## src/rtl/freq_gate_controller.sv

```systemverilog
// freq_gate_controller: one gated frequency measurement at a time.
// Opens a gate window of a selectable number of reference cycles, counts
// synchronized rising edges of an asynchronous input during the window,
// then holds the result for the display side over a valid/ready handshake.
module freq_gate_controller #(
  parameter int GATE_CYCLES = 10000000,
  parameter int COUNT_W     = 32,
  parameter int SYNC_STAGES = 2
) (
  input  logic               clk_ref_in,
  input  logic               reset_in,
  input  logic               enable_in,
  input  logic [1:0]         gate_sel_in,
  input  logic               clk_x_in,
  input  logic               ready_in,
  output logic [COUNT_W-1:0] count_out,
  output logic [1:0]         range_out,
  output logic               overflow_out,
  output logic               valid_out,
  output logic               gate_out,
  output logic               busy_out
);

  // Gate lengths for each range, never shorter than one cycle.
  localparam int LEN0 = (GATE_CYCLES        >= 1) ? GATE_CYCLES        : 1;
  localparam int LEN1 = (GATE_CYCLES / 10   >= 1) ? GATE_CYCLES / 10   : 1;
  localparam int LEN2 = (GATE_CYCLES / 100  >= 1) ? GATE_CYCLES / 100  : 1;
  localparam int LEN3 = (GATE_CYCLES / 1000 >= 1) ? GATE_CYCLES / 1000 : 1;

  // Timer holds length-1 of the longest gate.
  localparam int TIMER_W = (LEN0 > 1) ? $clog2(LEN0) : 1;

  localparam logic [TIMER_W-1:0] LOAD0 = TIMER_W'(LEN0 - 1);
  localparam logic [TIMER_W-1:0] LOAD1 = TIMER_W'(LEN1 - 1);
  localparam logic [TIMER_W-1:0] LOAD2 = TIMER_W'(LEN2 - 1);
  localparam logic [TIMER_W-1:0] LOAD3 = TIMER_W'(LEN3 - 1);

  typedef enum logic [1:0] {
    IDLE    = 2'd0,
    ARM     = 2'd1,
    GATE    = 2'd2,
    PRESENT = 2'd3
  } state_t;

  state_t               state_r;
  logic [SYNC_STAGES-1:0] sync_r;
  logic                 prev_r;
  logic                 pulse_s;
  logic [TIMER_W-1:0]   timer_r;
  logic [COUNT_W-1:0]   cnt_r;
  logic                 sat_r;
  logic [1:0]           sel_r;
  logic [COUNT_W-1:0]   cnt_next_s;
  logic                 sat_next_s;

  // Timer reload value (length-1) for a gate select code.
  function automatic logic [TIMER_W-1:0] gate_load(input logic [1:0] sel);
    case (sel)
      2'd0:    return LOAD0;
      2'd1:    return LOAD1;
      2'd2:    return LOAD2;
      2'd3:    return LOAD3;
      default: return LOAD0;
    endcase
  endfunction

  // Bring clk_x_in into the reference domain and keep one previous sample.
  always_ff @(posedge clk_ref_in or posedge reset_in) begin
    if (reset_in) begin
      sync_r <= '0;
      prev_r <= 1'b0;
    end else begin
      sync_r <= {sync_r[SYNC_STAGES-2:0], clk_x_in};
      prev_r <= sync_r[SYNC_STAGES-1];
    end
  end

  assign pulse_s = sync_r[SYNC_STAGES-1] & ~prev_r;

  // Saturating edge count including this cycle's pulse.
  always_comb begin
    cnt_next_s = cnt_r;
    sat_next_s = sat_r;
    if (pulse_s) begin
      if (&cnt_r) begin
        sat_next_s = 1'b1;
      end else begin
        cnt_next_s = cnt_r + COUNT_W'(1);
      end
    end else begin
      cnt_next_s = cnt_r;
      sat_next_s = sat_r;
    end
  end

  // Measurement sequencer with registered status and result outputs.
  always_ff @(posedge clk_ref_in or posedge reset_in) begin
    if (reset_in) begin
      state_r      <= IDLE;
      timer_r      <= '0;
      cnt_r        <= '0;
      sat_r        <= 1'b0;
      sel_r        <= 2'd0;
      count_out    <= '0;
      range_out    <= 2'd0;
      overflow_out <= 1'b0;
      valid_out    <= 1'b0;
      gate_out     <= 1'b0;
      busy_out     <= 1'b0;
    end else begin
      case (state_r)
        IDLE: begin
          if (enable_in) begin
            state_r  <= ARM;
            busy_out <= 1'b1;
          end
        end
        ARM: begin
          sel_r    <= gate_sel_in;
          cnt_r    <= '0;
          sat_r    <= 1'b0;
          timer_r  <= gate_load(gate_sel_in);
          gate_out <= 1'b1;
          state_r  <= GATE;
        end
        GATE: begin
          if (!enable_in) begin
            // Abort: result is discarded, previous output stays visible.
            state_r  <= IDLE;
            gate_out <= 1'b0;
            busy_out <= 1'b0;
          end else if (timer_r == '0) begin
            // Last gate cycle: its pulse is included in the result.
            state_r      <= PRESENT;
            gate_out     <= 1'b0;
            cnt_r        <= cnt_next_s;
            sat_r        <= sat_next_s;
            count_out    <= cnt_next_s;
            overflow_out <= sat_next_s;
            range_out    <= sel_r;
            valid_out    <= 1'b1;
          end else begin
            cnt_r   <= cnt_next_s;
            sat_r   <= sat_next_s;
            timer_r <= timer_r - TIMER_W'(1);
          end
        end
        PRESENT: begin
          if (ready_in) begin
            valid_out <= 1'b0;
            if (enable_in) begin
              state_r <= ARM;
            end else begin
              state_r  <= IDLE;
              busy_out <= 1'b0;
            end
          end
        end
        default: begin
          state_r   <= IDLE;
          gate_out  <= 1'b0;
          busy_out  <= 1'b0;
          valid_out <= 1'b0;
        end
      endcase
    end
  end

endmodule

```

## config.mk

```make
export PLATFORM = ihp-sg13g2
export DESIGN_NAME = freq_gate_controller
export DESIGN_NICKNAME = d
export VERILOG_FILES = /design/src/rtl/freq_gate_controller.sv
export SDC_FILE = /design/constraint.sdc
export NUM_CORES = 1
export LEC_CHECK = 0
export BUFFER_PORTS_ARGS = -buffer_cell sg13g2_buf_4
export CAP_MARGIN = 20
export CORE_MARGIN = 22
export CORE_UTILIZATION = 50
export CTS_BUF_LIST = sg13g2_buf_8
export DETAILED_ROUTE_END_ITERATION = 12
export GPL_TIMING_DRIVEN = 1
export PLACE_DENSITY = 0.7
export SLEW_MARGIN = 25
export SYNTH_ARGS = -nofsm -noshare
export SYNTH_HDL_FRONTEND = slang
export SYNTH_SLANG_ARGS = --single-unit
```

## constraint.sdc

```tcl
create_clock -name clk_ref_in -period 4.2 [get_ports clk_ref_in]
set_clock_uncertainty 0.2 [all_clocks]
set_input_delay 0.42 -clock clk_ref_in [delete_from_list [all_inputs] [get_ports clk_ref_in]]
set_output_delay 0.42 -clock clk_ref_in [all_outputs]
set_load 0.02 [all_outputs]
```

# Word level (Yosys, flattened, before mapping)
# Index checks and enable logic that the tools add are counted.
[totals]
regBits = 102
out_inout_bits = 38
word_cells = 72
[classes]
add_sub_neg = 2
eq_ne = 12
n_mux = 29
bitwise_logic = 2
reduce_logical = 14
[op_table]
columns = ["op", "n"]
rows = [
  ["32-bit 2-to-1 mux", 3],
  ["24-bit one-hot mux with 4 select lines", 1],
  ["32-bit one-hot mux with 2 select lines", 1],
  ["24-bit 2-to-1 mux", 2],
  ["24-bit one-hot mux with 2 select lines", 1],
  ["32-bit by 1-bit adder with 32-bit output, second input constant", 1],
  ["32-bit AND reduction", 1],
  ["24-bit zero test", 1],
  ["24-bit by 1-bit subtractor with 24-bit output, second input constant", 1],
  ["1-bit 2-to-1 mux", 12],
  ["3-bit AND reduction", 4],
  ["2-bit != test, second input constant", 5],
  ["2-bit equality test, second input constant", 4],
  ["2-bit 2-to-1 mux", 4],
  ["2-bit one-hot mux with 4 select lines", 1],
  ["1-bit one-hot mux with 2 select lines", 3],
  ["2-bit by 1-bit equality test with 1-bit output, second input constant", 2],
  ["2-bit zero test", 2],
  ["2-bit AND reduction", 2],
  ["4-bit AND reduction", 1],
  ["2-bit nonzero test", 2],
  ["3-bit != test, second input constant", 1],
  ["1-bit one-hot mux with 3 select lines", 1],
  ["3-bit nonzero test", 1],
  ["2 further kinds", 2],
]

# Depth between registers and ports, before layout
# Gate-level depths: netlist of the first run.
[depth]
ltp_word = 5
mapped_depth = 10

# Worst setup path before layout of the first run
# No wires, ideal clock.
[synth_path]
path_type = "register to register"
start = "reg cnt_r[7]"
end = "reg cnt_r[28]"
arrival_ns = 1.297
required_ns = 3.873
path_slack_ns = 2.576
stages_incl_launch_ff = 7
path_cell_list = "dfrbpq_1 -> nand4_1 -> or4_2 -> buf_8 -> nor4_2 -> and4_1 -> nor3_2"
[synth_between]
elab_chain_cells = 5
word_cells_on_any_way = 6
classes_between = "add/sub: 1; mux: 4; reduce/logical: 1"
[synth_rtl]
columns = ["element", "line", "rtl"]
rows = [
  ["from (decl)", "50", "logic [COUNT_W-1:0] cnt_r;"],
  ["from (signal assigned)", "136", "cnt_r <= cnt_next_s;"],
  ["from (signal assigned)", "143", "cnt_r <= cnt_next_s;"],
  ["32-bit by 1-bit adder with 32-bit output / 32-bit AND reduction (equally long branches)", "88, 85", ""],
  ["32-bit 2-to-1 mux (*)", "85", "if (&cnt_r) begin"],
  ["32-bit 2-to-1 mux (*)", "84", "if (pulse_s) begin"],
  ["32-bit 2-to-1 mux (*)", "127", "if (!enable_in) begin"],
  ["32-bit one-hot mux with 2 select lines (*)", "111", "case (state_r)"],
]
# Mark *: on every way between the ends. The rest lies on a longest branch, timed or not. The select of a mux whose other input is x is not followed.
# A chain may end at the register's enable or synchronous reset.

# Final worst setup path of the first run
[layout_path]
start = "reg cnt_r[1]"
end = "reg count_out[8]"
[layout_between]
elab_chain_cells = 3
word_cells_on_any_way = 4
classes_between = "add/sub: 1; mux: 2; reduce/logical: 1"
[layout_rtl]
columns = ["element", "line", "rtl"]
rows = [
  ["32-bit by 1-bit adder with 32-bit output / 32-bit AND reduction (equally long branches)", "88, 85", ""],
  ["32-bit 2-to-1 mux (*)", "85", ""],
  ["32-bit 2-to-1 mux (*)", "84", ""],
  ["to (signal assigned)", "138", "count_out <= cnt_next_s;"],
  ["to (decl)", "16", "output logic [COUNT_W-1:0] count_out,"],
]
# Mark *: on every way between the ends. The rest lies on a longest branch, timed or not.

==> Flow_metrics.wiki, run 1 <==
{| class="wikitable"
! Metric !! Value
|-
| Total negative slack || 0 ps
|-
| Instance count after placement with tap cells included || 678
|-
| Total GRT Usage || 7.43%
|-
| Post-cts sizing count || 0
|-
| Share of Yosys cell area claimed by the top area cell type || 48.4%
|-
| Outcome || finished, violations left
|-
| Pwr per Cell Area || 220 mW/mm2
|-
| Leak || 605 nW
|-
| Starting density of the core || 51.4%
|-
| GRT Residual Overflow || 0
|-
| Fin crit period || 2350 ps
|-
| Arrival @ worst endpoint || 2240 ps
|-
| Reg2Reg Depth || 7
|-
| Synth cell types || 35
|-
| Hold bufs inserted after CTS || 0
|-
| Detail-routed via count per cell || roughly 7
|-
| Initial antenna violation count || 0
|-
| Share of cells above drive strength 1 || 11.2%
|-
| Crit path max fanout || 8
|-
| Die area || 0.0352 mm2
|-
| Max-fanout violation count || 1
|-
| Violated checks || negative hold slack, max-fanout violations
|-
| Diodes inserted || 0
|-
| Detail Placement HPWL || 14700 um
|-
| Final number of max-transition violations || 0
|-
| Data required time of the critical path || between 4000 and 5000 ps
|-
| Final core utilization || 56.1%
|-
| Routed Antenna Nets || 0
|-
| Biggest area contributors in the synthesized netlist || sg13g2_dfrbpq_1 (48%), sg13g2_o21ai_1 (6.7%), sg13g2_a21oi_1 (3.9%), sg13g2_nor3_1 (2.8%), sg13g2_a22oi_1 (2.7%)
|-
| Clock tree buffer depth || 2
|-
| Detailed router's first-iteration violation count || 362
|-
| FF+latch count, synth || 102
|-
| Critical Setup Path Class || register to register
|-
| Startpoint of the worst register-to-register path || cnt_r[1]
|-
| Worst setup slack after placement || 1880 ps
|-
| Standard cell with the maximum stage delay on the critical path || sg13g2_nor4_1
|-
| Min-Delay Path Depth || 0
|-
| Slew at the pin closest to its max-slew limit || just over 600 ps
|-
| Max stage delay on crit path || ~550 ps
|-
| Peak ir drop on the vdd network || 3.23 mV
|-
| Number of H-tree branching levels || 4
|-
| Syn_nets || 648
|-
| Largest net degree at the start of global routing || 17
|-
| Detail-routed net length per standard cell || 27.2 um
|-
| Synthesized area || 0.0103 mm2
|-
| Number of vias in the routed layout || 4913
|-
| Setup slack of the worst register-to-register path || 1850 ps
|-
| Post-route DRC || 0
|-
| Global-route wire length before repair || 31200 um
|-
| Max Clk Rate || 0.426 GHz
|-
| I/O pin total || 45
|-
| Worst slew slack as a fraction of its limit || around three quarters
|-
| Clock-pin transition on the worst setup and hold timing paths || 30 ps
|-
| Number of global-route vias before repair || 4940
|-
| Clock latency reported for the late side of the worst-skew pair || 230 ps
|-
| Clock sink count || slightly above 100
|-
| Die height || roughly 190 um
|-
| Buffer count from post-CTS setup fixing || 0
|-
| Overall die width || 188 um
|-
| Number of placement rows || 37
|-
| Setup ws final || 1850 ps
|-
| Worst hold margin || -2.51 ps
|-
| CTS tree || built
|-
| Critical path, cell by cell || nand3_1, or4_2, nor4_1, buf_1, buf_1, o21ai_1, o21ai_1
|-
| Critical Path Start Type || register
|-
| Well tap count || 0
|-
| End point of the most critical hold path || sync_r[1]
|-
| Yosys warning total || 1
|-
| Layout-stage area growth over the synthesis result || 9.11%
|-
| Core region area || 0.0201 mm2
|-
| Critical register-to-register path endpoint || count_out[8]
|-
| Classification of the worst-slack hold path || register to register
|-
| Final setup viols || 0
|-
| Portion of the post-synthesis area used by sequential elements || 48.4%
|-
| Clock root buffer || sg13g2_buf_8
|-
| Commonest non-fill, non-tap cell in the layout || sg13g2_dfrbpq_1
|-
| Synthesized instance count || 641
|-
| Worst Setup End Kind || register
|-
| Fin crit share || 55.9%
|-
| Port buffer count || 44
|-
| Final-stage net count || 704
|-
| RSZ-0062 raised after global routing || false
|-
| Mean cell area of the mapped netlist || 16.1 um2
|-
| Startpoint of the lowest-slack hold path || sync_r[0]
|-
| Cell accounting for the most synthesized area || sg13g2_dfrbpq_1
|-
| WL final || 19200 um
|-
| Routability-driven placement congestion ratio || 0.508
|-
| Highest-count cells in the layout ignoring fill and taps || sg13g2_dfrbpq_1 (102), sg13g2_o21ai_1 (76), sg13g2_inv_1 (58), sg13g2_buf_1 (54)
|-
| Drt pass-1 iters || 4
|-
| Max-cap viol count || 0
|-
| Final Hold Violating Endpoints || 1
|-
| Cts bufs inserted || 17
|-
| Final std cells w/o fill || 705
|}
worst max-delay path by stage:
| stage | cells past startpoint | from | end | slack, ps |
|---|---|---|---|---|
| after global routing | 7 | cnt_r[10] | count_out[8] | 1680 |
| after CTS | 7 | cnt_r[10] | count_out[8] | 1860 |
| final | 7 | cnt_r[1] | count_out[8] | 1850 |
| after floorplan | 1 | reset_in | busy_out | 1620 |
| after detailed placement | 7 | cnt_r[10] | count_out[8] | 1880 |
| after global placement | 7 | cnt_r[10] | count_out[4] | 1970 |
synthesized netlist by cell type:
library cell and n:
sg13g2_or4_2 1, sg13g2_nand2b_1 3, sg13g2_and3_1 8, sg13g2_dfrbpq_1 102, sg13g2_nor4_2 6, sg13g2_nand3_1 22, sg13g2_a221oi_1 11, sg13g2_or2_1 6
sg13g2_and4_1 15, sg13g2_nor2b_2 1, sg13g2_nor2_1 35, sg13g2_nor3_2 8, sg13g2_a22oi_1 26, sg13g2_mux2_1 8, sg13g2_xnor2_1 15, sg13g2_buf_1 38
sg13g2_and2_1 16, sg13g2_nand3b_1 3, sg13g2_a21oi_1 44, sg13g2_or4_1 6, sg13g2_or3_1 4, sg13g2_nor4_1 14, sg13g2_buf_2 15, sg13g2_nor2_2 1
sg13g2_nor3_1 32, sg13g2_nand2_1 23, sg13g2_buf_8 2, sg13g2_buf_4 6, sg13g2_a21o_1 16, sg13g2_nand4_1 14, sg13g2_nor2b_1 9, sg13g2_xor2_1 6
sg13g2_nand2_2 1, sg13g2_inv_1 48, sg13g2_o21ai_1 76
cells by family after synthesis:
kind of cell | after synthesis | synth area share, %
AND/OR/NAND/NOR | 228 | 22.6
AO/OA/AOI/OAI | 173 | 16.8
buffers and inverters | 109 | 7.82
flip-flops | 102 | 48.4
XOR/XNOR | 21 | 2.95
multiplexers | 8 | 1.41
stage by stage:
step / power (mW) / hold slack (ps) / area [um2]
floorplan: 1.82 / -16.4 / 10300
global placement: 1.93 / -15.4 / 10800
detailed placement: 1.94 / -12.7 / 10800
finish: 2.48 / -2.51 / 11300
CTS: 2.49 / 3.00 / 11300
global route: 2.59 / 7.71 / 11300
per-layer routing:
layer,vias to the layer above,wire length (um),global-route usage (%)
Metal5,-,11,0
Metal4,2,950,0.390
Metal3,172,8360,11.3
Metal2,2260,9850,18.9
Metal1,2479,-,-
area by class of cell:
type / count / area (um2)
Fill cell: 1096 / 8810
Sequential cell: 102 / 5000
Multi-Input combinational cell: 430 / 4520
Timing Repair Buffer: 98 / 1030
Clock buffer: 17 / 401
Inverter: 48 / 261
Clock inverter: 10 / 54.4
sequential cells by signal, summed over array words and instances, names as in the netlist:
| register | cells |
|---|---|
| cnt_r | 32 |
| count_out | 32 |
| timer_r | 24 |
| range_out | 2 |
| sel_r | 2 |
| state_r | 2 |
| sync_r | 2 |
| busy_out | 1 |
| gate_out | 1 |
| overflow_out | 1 |
| prev_r | 1 |
| sat_r | 1 |
| valid_out | 1 |
critical path, delay by kind of cell, from the launching register on:
kind | cells | cell delay, ps
compound gates | 2 | 150
flops | 1 | 270
simple gates | 3 | 1170
buf+inv | 2 | 420
report_power, final:
part / switching, mW / total (mW) / internal, mW
sequential: 0.0643 / 1.50 / 1.44
combinational: 0.289 / 0.433 / 0.145
clock: 0.243 / 0.545 / 0.302
total: 0.596 / 2.48 / 1.88
Note: power is estimated with default switching activity, not from simulation.
==> run 2, diff against run 1 <==
--- a/config.mk
+++ b/config.mk
@@ -12,7 +12,7 @@
 export CTS_BUF_LIST = sg13g2_buf_8
 export DETAILED_ROUTE_END_ITERATION = 12
 export GPL_TIMING_DRIVEN = 1
-export PLACE_DENSITY = 0.7
+export PLACE_DENSITY = 0.73
 export SLEW_MARGIN = 25
 export SYNTH_ARGS = -nofsm -noshare
 export SYNTH_HDL_FRONTEND = slang
==> constraint.sdc (replaced) <==
create_clock -name clk_ref_in -period 1.9 [get_ports clk_ref_in]
set_clock_uncertainty 0.2 [all_clocks]
set_input_delay 0.19 -clock clk_ref_in [delete_from_list [all_inputs] [get_ports clk_ref_in]]
set_output_delay 0.19 -clock clk_ref_in [all_outputs]
set_load 0.02 [all_outputs]
==> run 2 against run 1 <==
  * The run ends with max-fanout violations unresolved
  * Final area up 3.8%
  * Critical endpoint is now cnt_r[4]
  * First-iteration DRC count down 13%
  * Sequential power up 120%
  * Critical path depth unchanged
  * Global-route usage up 0.069 points
  * Via count up 1.8%
  * Clock-buffer cell count unchanged
  * Clock power up 120%
  * Combinational power up 140%
  * Highest routed layer is now Metal4
  * Core utilization up 2.1 points
  * Non-clock buffer count up 44
  * Sequential cell count unchanged
==> Flow_metrics.wiki, run 2 (same netlist as run 1, synthesis figures left out) <==
{| class="wikitable"
! Metric !! Value
|-
| Outcome || finished, violations left (unchanged)
|-
| Violated checks || max-fanout violations (was negative hold slack, max-fanout violations)
|-
| Die height || 188 um (unchanged)
|-
| Crit path max fanout || 8 (unchanged)
|-
| Final-stage net count || 748 (was 704)
|-
| Clock root buffer || sg13g2_buf_8 (unchanged)
|-
| Overall die width || 188 um (unchanged)
|-
| Worst slew slack as a fraction of its limit || 87.8% (was 75.1%)
|-
| Number of placement rows || 37 (unchanged)
|-
| Diodes inserted || 0 (unchanged)
|-
| I/O pin total || 45 (unchanged)
|-
| Critical Path Start Type || register (unchanged)
|-
| Global-route wire length before repair || 31800 um (was 31200 um)
|-
| GRT Residual Overflow || 0 (unchanged)
|-
| Core region area || 0.0201 mm2 (unchanged)
|-
| Routed Antenna Nets || 0 (unchanged)
|-
| Post-cts sizing count || 0 (unchanged)
|-
| Number of global-route vias before repair || 5014 (was 4940)
|-
| Routability-driven placement congestion ratio || 0.493 (was 0.508)
|-
| Cts bufs inserted || 17 (unchanged)
|-
| Fin crit period || 1780 ps (was 2350 ps)
|-
| Number of H-tree branching levels || 4 (unchanged)
|-
| Well tap count || 0 (unchanged)
|-
| Clock latency reported for the late side of the worst-skew pair || 230 ps (about the same)
|-
| Number of vias in the routed layout || 5003 (was 4913)
|-
| RSZ-0062 raised after global routing || false (unchanged)
|-
| Share of cells above drive strength 1 || 12.7% (was 11.2%)
|-
| Largest registers || cnt_r: 32 flops, count_out: 32 flops, timer_r: 24 flops (unchanged)
|-
| Clock-pin transition on the worst setup and hold timing paths || 30 ps (about the same)
|-
| Starting density of the core || 51.4% (unchanged)
|-
| Total GRT Usage || 7.50% (was 7.43%)
|-
| Worst hold margin || 12.0 ps (was -2.51 ps)
|-
| Classification of the worst-slack hold path || primary input to asynchronous set/reset pin (was register to register)
|-
| Critical Setup Path Class || register to register (unchanged)
|-
| Largest net degree at the start of global routing || 17 (unchanged)
|-
| Highest-count cells in the layout ignoring fill and taps || sg13g2_dfrbpq_1 (102), sg13g2_buf_1 (79), sg13g2_o21ai_1 (76), sg13g2_inv_1 (57), sg13g2_buf_4 (49) (was sg13g2_dfrbpq_1 (102), sg13g2_o21ai_1 (76), sg13g2_inv_1 (58), sg13g2_buf_1 (54))
|-
| Max-fanout violation count || 1 (unchanged)
|-
| Final setup viols || 0 (unchanged)
|-
| Layout-stage area growth over the synthesis result || 13.2% (was 9.11%)
|-
| CTS tree || built (unchanged)
|-
| Post-route DRC || 0 (unchanged)
|-
| Detail-routed net length per standard cell || 26.1 um (was 27.2 um)
|-
| Pwr per Cell Area || 475 mW/mm2 (was 220 mW/mm2)
|-
| Final Hold Violating Endpoints || 0 (was 1)
|-
| WL final || 19500 um (was 19200 um)
|-
| Total negative slack || 0 ps (unchanged)
|-
| Arrival @ worst endpoint || 1690 ps (was 2240 ps)
|-
| Port buffer count || 44 (unchanged)
|-
| Commonest non-fill, non-tap cell in the layout || sg13g2_dfrbpq_1 (unchanged)
|-
| Peak ir drop on the vdd network || 3.70 mV (was 3.23 mV)
|-
| Leak || 584 nW (was 605 nW)
|-
| Detail-routed via count per cell || 6.68 (was 6.97)
|-
| Drt pass-1 iters || 4 (unchanged)
|-
| Slew at the pin closest to its max-slew limit || 306 ps (was 623 ps)
|-
| Clock sink count || 102 (unchanged)
|-
| Max-cap viol count || 0 (unchanged)
|-
| Clock tree buffer depth || 2 (unchanged)
|-
| Worst Setup End Kind || register (unchanged)
|-
| Final number of max-transition violations || 0 (unchanged)
|-
| Initial antenna violation count || 0 (unchanged)
|-
| Detail Placement HPWL || 15200 um (was 14700 um)
|-
| Fin crit share || 93.5% (was 55.9%)
|-
| Max Clk Rate || 0.563 GHz (was 0.426 GHz)
|-
| Die area || 0.0352 mm2 (unchanged)
|-
| Detailed router's first-iteration violation count || 314 (was 362)
|-
| Data required time of the critical path || 1810 ps (was 4100 ps)
|}
[run 2: cell count changes in the layout (fill, tap and decap cells not counted)]
cell and delta:
sg13g2_buf_4 +5, sg13g2_inv_1 -1, sg13g2_dlygate4sd3_1 +4, sg13g2_inv_2 +1, sg13g2_buf_2 +9, sg13g2_buf_1 +25
sg13g2_buf_8 +1
[run 2: worst max-delay path, cell delays in order, from the launching register on]
cell and delay [ps]:
sg13g2_dfrbpq_1 230, sg13g2_nand4_1 190, sg13g2_or4_2 290, sg13g2_buf_1 170, sg13g2_nor3_1 210, sg13g2_buf_1 170, sg13g2_nand3b_1 90, sg13g2_nor2b_1 100
[run 2: final cells by class]
cell class	instances	area [um2]
repair buffers	142	1460
inverters	48	263
fillers	1090	8390
flip-flops and latches	102	5000
clock inverters	10	54.4
multi-input cells	430	4520
clock buffers	17	401
[run 2: what timing repair did]
action,CTS,global route
hold buffers,4,0
endpoints found under the setup margin,0,4
endpoints found under the hold margin,5,0
setup buffers,0,1
[run 2: metal layers]
metal / wire [um] / GRT usage (%) / part of all wire [%] / up-vias
Metal1: - / - / - / 2573
Metal2: 10400 / 19.3 / 53 / 2291
Metal3: 8390 / 11.5 / 43 / 139
Metal4: 744 / 0.151 / 3.8 / 0
Metal5: 0 / 0 / 0 / -
[run 2: per-stage QoR]
stage	setup slack, ps	power (mW)	std cells	utilization (%)	area, um2
floorplan	276	4.01	641	-	10300
global placement	176	4.33	717	55.6	11200
detailed placement	113	4.36	717	55.6	11200
CTS	92.0	5.57	748	58.2	11700
global route	12.8	5.79	749	58.2	11700
finish	123	5.55	749	58.2	11700
[run 2: power by group]
group / switching (mW) / internal [mW]
sequential: 0.147 / 3.17
combinational: 0.662 / 0.366
clock: 0.533 / 0.668
total: 1.34 / 4.21
[run 2: worst paths after layout]
| kind | from | end | slack (ps) | cells past startpoint |
|---|---|---|---|---|
| hold reg to reg | sync_r[0] | sync_r[1] | 10 | 0 |
| setup reg to reg | cnt_r[8] | cnt_r[4] | 120 | 7 |
| setup / recovery | cnt_r[8] | cnt_r[4] | 120 | 7 |
| min in group clk_ref_in | sync_r[0] | sync_r[1] | 10 | 0 |
| max in group asynchronous | reset_in | timer_r[14] | 960 | 4 |
| hold / removal | reset_in | count_out[26] | 10 | 2 |
==> run 3, diff against run 2 <==
--- a/config.mk
+++ b/config.mk
@@ -5,8 +5,10 @@
 export SDC_FILE = /design/constraint.sdc
 export NUM_CORES = 1
 export LEC_CHECK = 0
+export ABC_AREA = 1
 export BUFFER_PORTS_ARGS = -buffer_cell sg13g2_buf_4
 export CAP_MARGIN = 20
+export CORE_ASPECT_RATIO = 1.2
 export CORE_MARGIN = 22
 export CORE_UTILIZATION = 50
 export CTS_BUF_LIST = sg13g2_buf_8
==> run 3 against run 2 <==
  * The flow finishes with violations (max-fanout violations, negative setup slack)
  * Core utilization rose by 7.8 points
  * First-iteration DRC count rose by 6.7%
  * Global-route usage rose by 0.083 points
  * Critical endpoint is now timer_r[7]
  * Critical path depth rose by 7
  * Die area fell by 6.1%
  * Highest routed layer unchanged
  * Final cell count rose by 9.7%
  * Clock power barely moved
==> Flow_metrics.wiki, run 3 <==
{| class="wikitable"
! Metric !! Value
|-
| Synthesized area || 0.00948 mm2 (was 0.0103 mm2)
|-
| Global-route track usage on Metal2 || 20.9% (was 19.3%)
|-
| Layout-stage area growth over the synthesis result || 28.8% (was 13.2%)
|-
| Metal4 Routed Length || 783 um (was 744 um)
|-
| Global-route wire length before repair || 29300 um (was 31800 um)
|-
| GRT Residual Overflow || 0 (unchanged)
|-
| Grt Metal4 use || 0.0535% (was 0.151%)
|-
| Critical Path Start Type || register (unchanged)
|-
| Commonest non-fill, non-tap cell in the layout || sg13g2_nand2_1 (was sg13g2_dfrbpq_1)
|-
| Min-Delay Path Depth || 0
|-
| Max-cap viol count || 0 (unchanged)
|-
| Die height || 195 um (was 188 um)
|-
| Diodes inserted || 0 (unchanged)
|-
| Detail-routed via count per cell || 5.90 (was 6.68)
|-
| Final-stage net count || 821 (was 748)
|-
| Critical register-to-register path endpoint || timer_r[7] (was cnt_r[4])
|-
| Worst setup slack after placement || -52.8 ps (was 113 ps)
|-
| Outcome || finished, violations left (unchanged)
|-
| Data required time of the critical path || 1800 ps (was 1810 ps)
|-
| Number of vias in the routed layout || 4847 (was 5003)
|-
| Instance count after placement with tap cells included || 753 (was 717)
|-
| Final number of max-transition violations || 0 (unchanged)
|-
| Max-fanout violation count || 1 (unchanged)
|-
| Detail Placement HPWL || 14300 um (was 15200 um)
|-
| Largest registers || cnt_r: 32 flops, count_out: 32 flops, timer_r: 24 flops (unchanged)
|-
| Total GRT Usage || 7.58% (was 7.50%)
|-
| Highest-count cells in the layout ignoring fill and taps || sg13g2_nand2_1 (116), sg13g2_buf_1 (110), sg13g2_dfrbpq_1 (100), sg13g2_inv_1 (91), sg13g2_o21ai_1 (78) (was sg13g2_dfrbpq_1 (102), sg13g2_buf_1 (79), sg13g2_o21ai_1 (76), sg13g2_inv_1 (57), sg13g2_buf_4 (49))
|-
| Fin crit period || 1990 ps (was 1780 ps)
|-
| Syn_nets || 628 (was 648)
|-
| WL final || 19100 um (was 19500 um)
|-
| Critical Setup Path Class || register to register (unchanged)
|-
| Crit path max fanout || 8 (unchanged)
|-
| Portion of the post-synthesis area used by sequential elements || 52.7% (was 48.4%)
|-
| Most frequent cells after synthesis || sg13g2_nand2_1 (136), sg13g2_dfrbpq_1 (102), sg13g2_inv_1 (86) (was sg13g2_dfrbpq_1 (102), sg13g2_o21ai_1 (76), sg13g2_inv_1 (48))
|-
| Cts bufs inserted || 17 (unchanged)
|-
| Routability-driven placement congestion ratio || 0.499 (was 0.493)
|-
| Peak ir drop on the vdd network || 7.17 mV (was 3.70 mV)
|-
| Detailed router's first-iteration violation count || 335 (was 314)
|-
| Capturing element of the worst setup path || timer_r[7] (was cnt_r[4])
|-
| CP Launch Point || timer_r[0] (was cnt_r[8])
|-
| Share of cells above drive strength 1 || 19.1% (was 12.7%)
|-
| Setup ws final || -89.6 ps (was 123 ps)
|-
| Overall die width || 170 um (was 188 um)
|-
| Starting density of the core || 51.3% (was 51.4%)
|-
| Cell accounting for the most synthesized area || sg13g2_dfrbpq_1 (unchanged)
|-
| Number of global-route vias before repair || 4703 (was 5014)
|-
| Routed Antenna Nets || 0 (unchanged)
|-
| Area of combinational cells with multiple inputs || 0.00401 mm2 (was 0.00452 mm2)
|-
| Startpoint of the worst register-to-register path || timer_r[0] (was cnt_r[8])
|-
| Largest net degree at the start of global routing || 17 (unchanged)
|-
| Slew at the pin closest to its max-slew limit || 317 ps (was 306 ps)
|-
| Biggest area contributors in the synthesized netlist || sg13g2_dfrbpq_1 (53%), sg13g2_nand2_1 (10%), sg13g2_o21ai_1 (7.5%), sg13g2_mux2_1 (5.4%), sg13g2_inv_1 (4.9%) (was sg13g2_dfrbpq_1 (48%), sg13g2_o21ai_1 (6.7%), sg13g2_a21oi_1 (3.9%), sg13g2_nor3_1 (2.8%), sg13g2_a22oi_1 (2.7%))
|-
| Placement Cell Area || 0.0109 mm2 (was 0.0112 mm2)
|-
| CTS tree || built (unchanged)
|-
| I/O pin total || 45 (unchanged)
|-
| Wire length on Metal3 || 7400 um (was 8390 um)
|-
| Fillers || 913 (was 1090)
|-
| Violated checks || max-fanout violations, negative setup slack (was max-fanout violations)
|-
| Mean cell area of the mapped netlist || 15.3 um2 (was 16.1 um2)
|-
| Classification of the worst-slack hold path || register to register (was primary input to asynchronous set/reset pin)
|-
| Clock sink count || 102 (unchanged)
|-
| Initial antenna violation count || 0 (unchanged)
|-
| Well tap count || 0 (unchanged)
|-
| Clock tree buffer depth || 2 (unchanged)
|-
| Max Clk Rate || 0.503 GHz (was 0.563 GHz)
|-
| Startpoint of the lowest-slack hold path || sync_r[0]
|-
| Worst Setup End Kind || register (unchanged)
|-
| Clock latency reported for the late side of the worst-skew pair || 240 ps (was 230 ps)
|-
| FF+latch count, synth || 102 (unchanged)
|-
| RSZ-0062 raised after global routing || true (was false)
|-
| Prevailing post-synth register cell || sg13g2_dfrbpq_1 (unchanged)
|-
| Pwr per Cell Area || 500 mW/mm2 (was 475 mW/mm2)
|-
| Synthesized instance count || 621 (was 641)
|-
| Die area || 0.0331 mm2 (was 0.0352 mm2)
|-
| Detail-routed net length per standard cell || 23.3 um (was 26.1 um)
|-
| Flip-flop and latch area || 0.00500 mm2 (about the same)
|-
| Metal3 usage || 10.5% (was 11.5%)
|-
| Final std cells w/o fill || 822 (was 749)
|-
| Clock-pin transition on the worst setup and hold timing paths || 30 ps (about the same)
|-
| Yosys warning total || 1 (unchanged)
|-
| Worst slew slack as a fraction of its limit || 87.4% (was 87.8%)
|-
| Busiest metal layer after global routing || Metal2 (unchanged)
|-
| Clock root buffer || sg13g2_buf_8 (unchanged)
|-
| Arrival @ worst endpoint || 1890 ps (was 1690 ps)
|-
| Reg2Reg Depth || 14 (was 7)
|-
| Setup slack of the worst register-to-register path || -90 ps (was 120 ps)
|-
| Drt pass-1 iters || 4 (unchanged)
|-
| Share of Yosys cell area claimed by the top area cell type || 52.7% (was 48.4%)
|-
| Fin crit share || 105% (was 93.5%)
|-
| Summed area of non-filler cells in the final layout || 0.0122 mm2 (was 0.0117 mm2)
|-
| Cell with the most instances after synthesis || sg13g2_nand2_1 (was sg13g2_dfrbpq_1)
|-
| Post-route DRC || 0 (unchanged)
|-
| Final setup viols || 59 (was 0)
|-
| Core region area || 0.0185 mm2 (was 0.0201 mm2)
|-
| Wire length the detailed router placed on Metal2 || 11000 um (was 10400 um)
|-
| Final Hold Violating Endpoints || 0 (unchanged)
|-
| Synth cell types || 25 (was 35)
|-
| Number of H-tree branching levels || 4 (unchanged)
|-
| Port buffer count || 44 (unchanged)
|-
| Leak || 476 nW (was 584 nW)
|-
| Number of placement rows || 39 (was 37)
|}
-- run 3: changes by cell type in the layout (fill, tap and decap cells not counted), moves of 20 or more --
cell,previous run,this run
sg13g2_inv_1,57,91
sg13g2_buf_1,79,110
sg13g2_mux2_1,8,28
sg13g2_nor3_1,32,8
sg13g2_nand2_2,1,22
sg13g2_a22oi_1,26,6
sg13g2_nor2_2,1,22
sg13g2_nand2_1,23,116
-- run 3: critical path, cell delays in order (launching register included) --
cell and delay [ps]:
sg13g2_dfrbpq_2 190, sg13g2_nor2_2 70, sg13g2_nand3_1 130, sg13g2_nor3_2 110, sg13g2_nand4_1 160, sg13g2_nor3_2 120
sg13g2_nand3_1 130, sg13g2_nor3_2 100, sg13g2_nand3_1 130, sg13g2_buf_2 110, sg13g2_nand2_2 40, sg13g2_nand2_2 90
sg13g2_buf_8 120, sg13g2_buf_1 70, sg13g2_o21ai_1 100
-- run 3: routing by layer --
layer	up-vias	part of all wire (%)
Metal1	2516	-
Metal2	2184	57
Metal3	147	39
Metal4	0	4.1
Metal5	-	0
-- run 3: layout make-up --
class                      count  share of cell area [%]
sequential                   102                    41.0
inverter                      86                    3.94
timing repair buffer         193                    18.5
clock inverter                10                   0.446
clock buffer                  17                    3.29
multi-input combinational    414                    32.9
-- run 3: worst min-delay path by stage --
stage                endpoint  slack (ps)
floorplan           sync_r[1]         -20
global placement       prev_r          -5
detailed placement     prev_r           6
CTS                    prev_r          10
global route        sync_r[1]          20
finish              sync_r[1]           7
-- run 3: where the power goes --
group,total [mW],internal (mW),switching [mW]
clock,1.21,0.668,0.538
sequential,3.43,3.31,0.120
combinational,1.47,0.652,0.815
-- run 3: kinds of logic (layout without fill, tap and decap cells) --
kind of cell | after synthesis | count (layout) | synth area share [%]
multiplexers | 28 | 28 | 5.36
AO/OA/AOI/OAI | 119 | 119 | 11.7
flip-flops | 102 | 102 | 52.7
XOR/XNOR | 8 | 8 | 1.23
AND/OR/NAND/NOR | 259 | 259 | 21.9
buffers and inverters | 105 | 306 | 7.10
-- run 3: repair_timing --
action                                 4_1_cts  5_1_grt
setup buffers                               21       18
pin swaps                                    1       20
resized for setup                           20       59
endpoints found under the hold margin        6        0
setup endpoints to repair                   50       91
hold buffers                                 5        0
-- run 3: stage by stage --
stage,hold slack [ps],util (%),power [mW],TNS (ps)
3_3_place_gp,-5.15,58.8,4.56,0
6_report,6.95,66.1,6.11,-2640
3_5_place_dp,6.11,58.8,4.61,-1010
2_1_floorplan,-16.4,-,4.19,-15320
5_1_grt,23.5,66.1,6.35,-7760
4_1_cts,13.4,63.3,6.01,-232
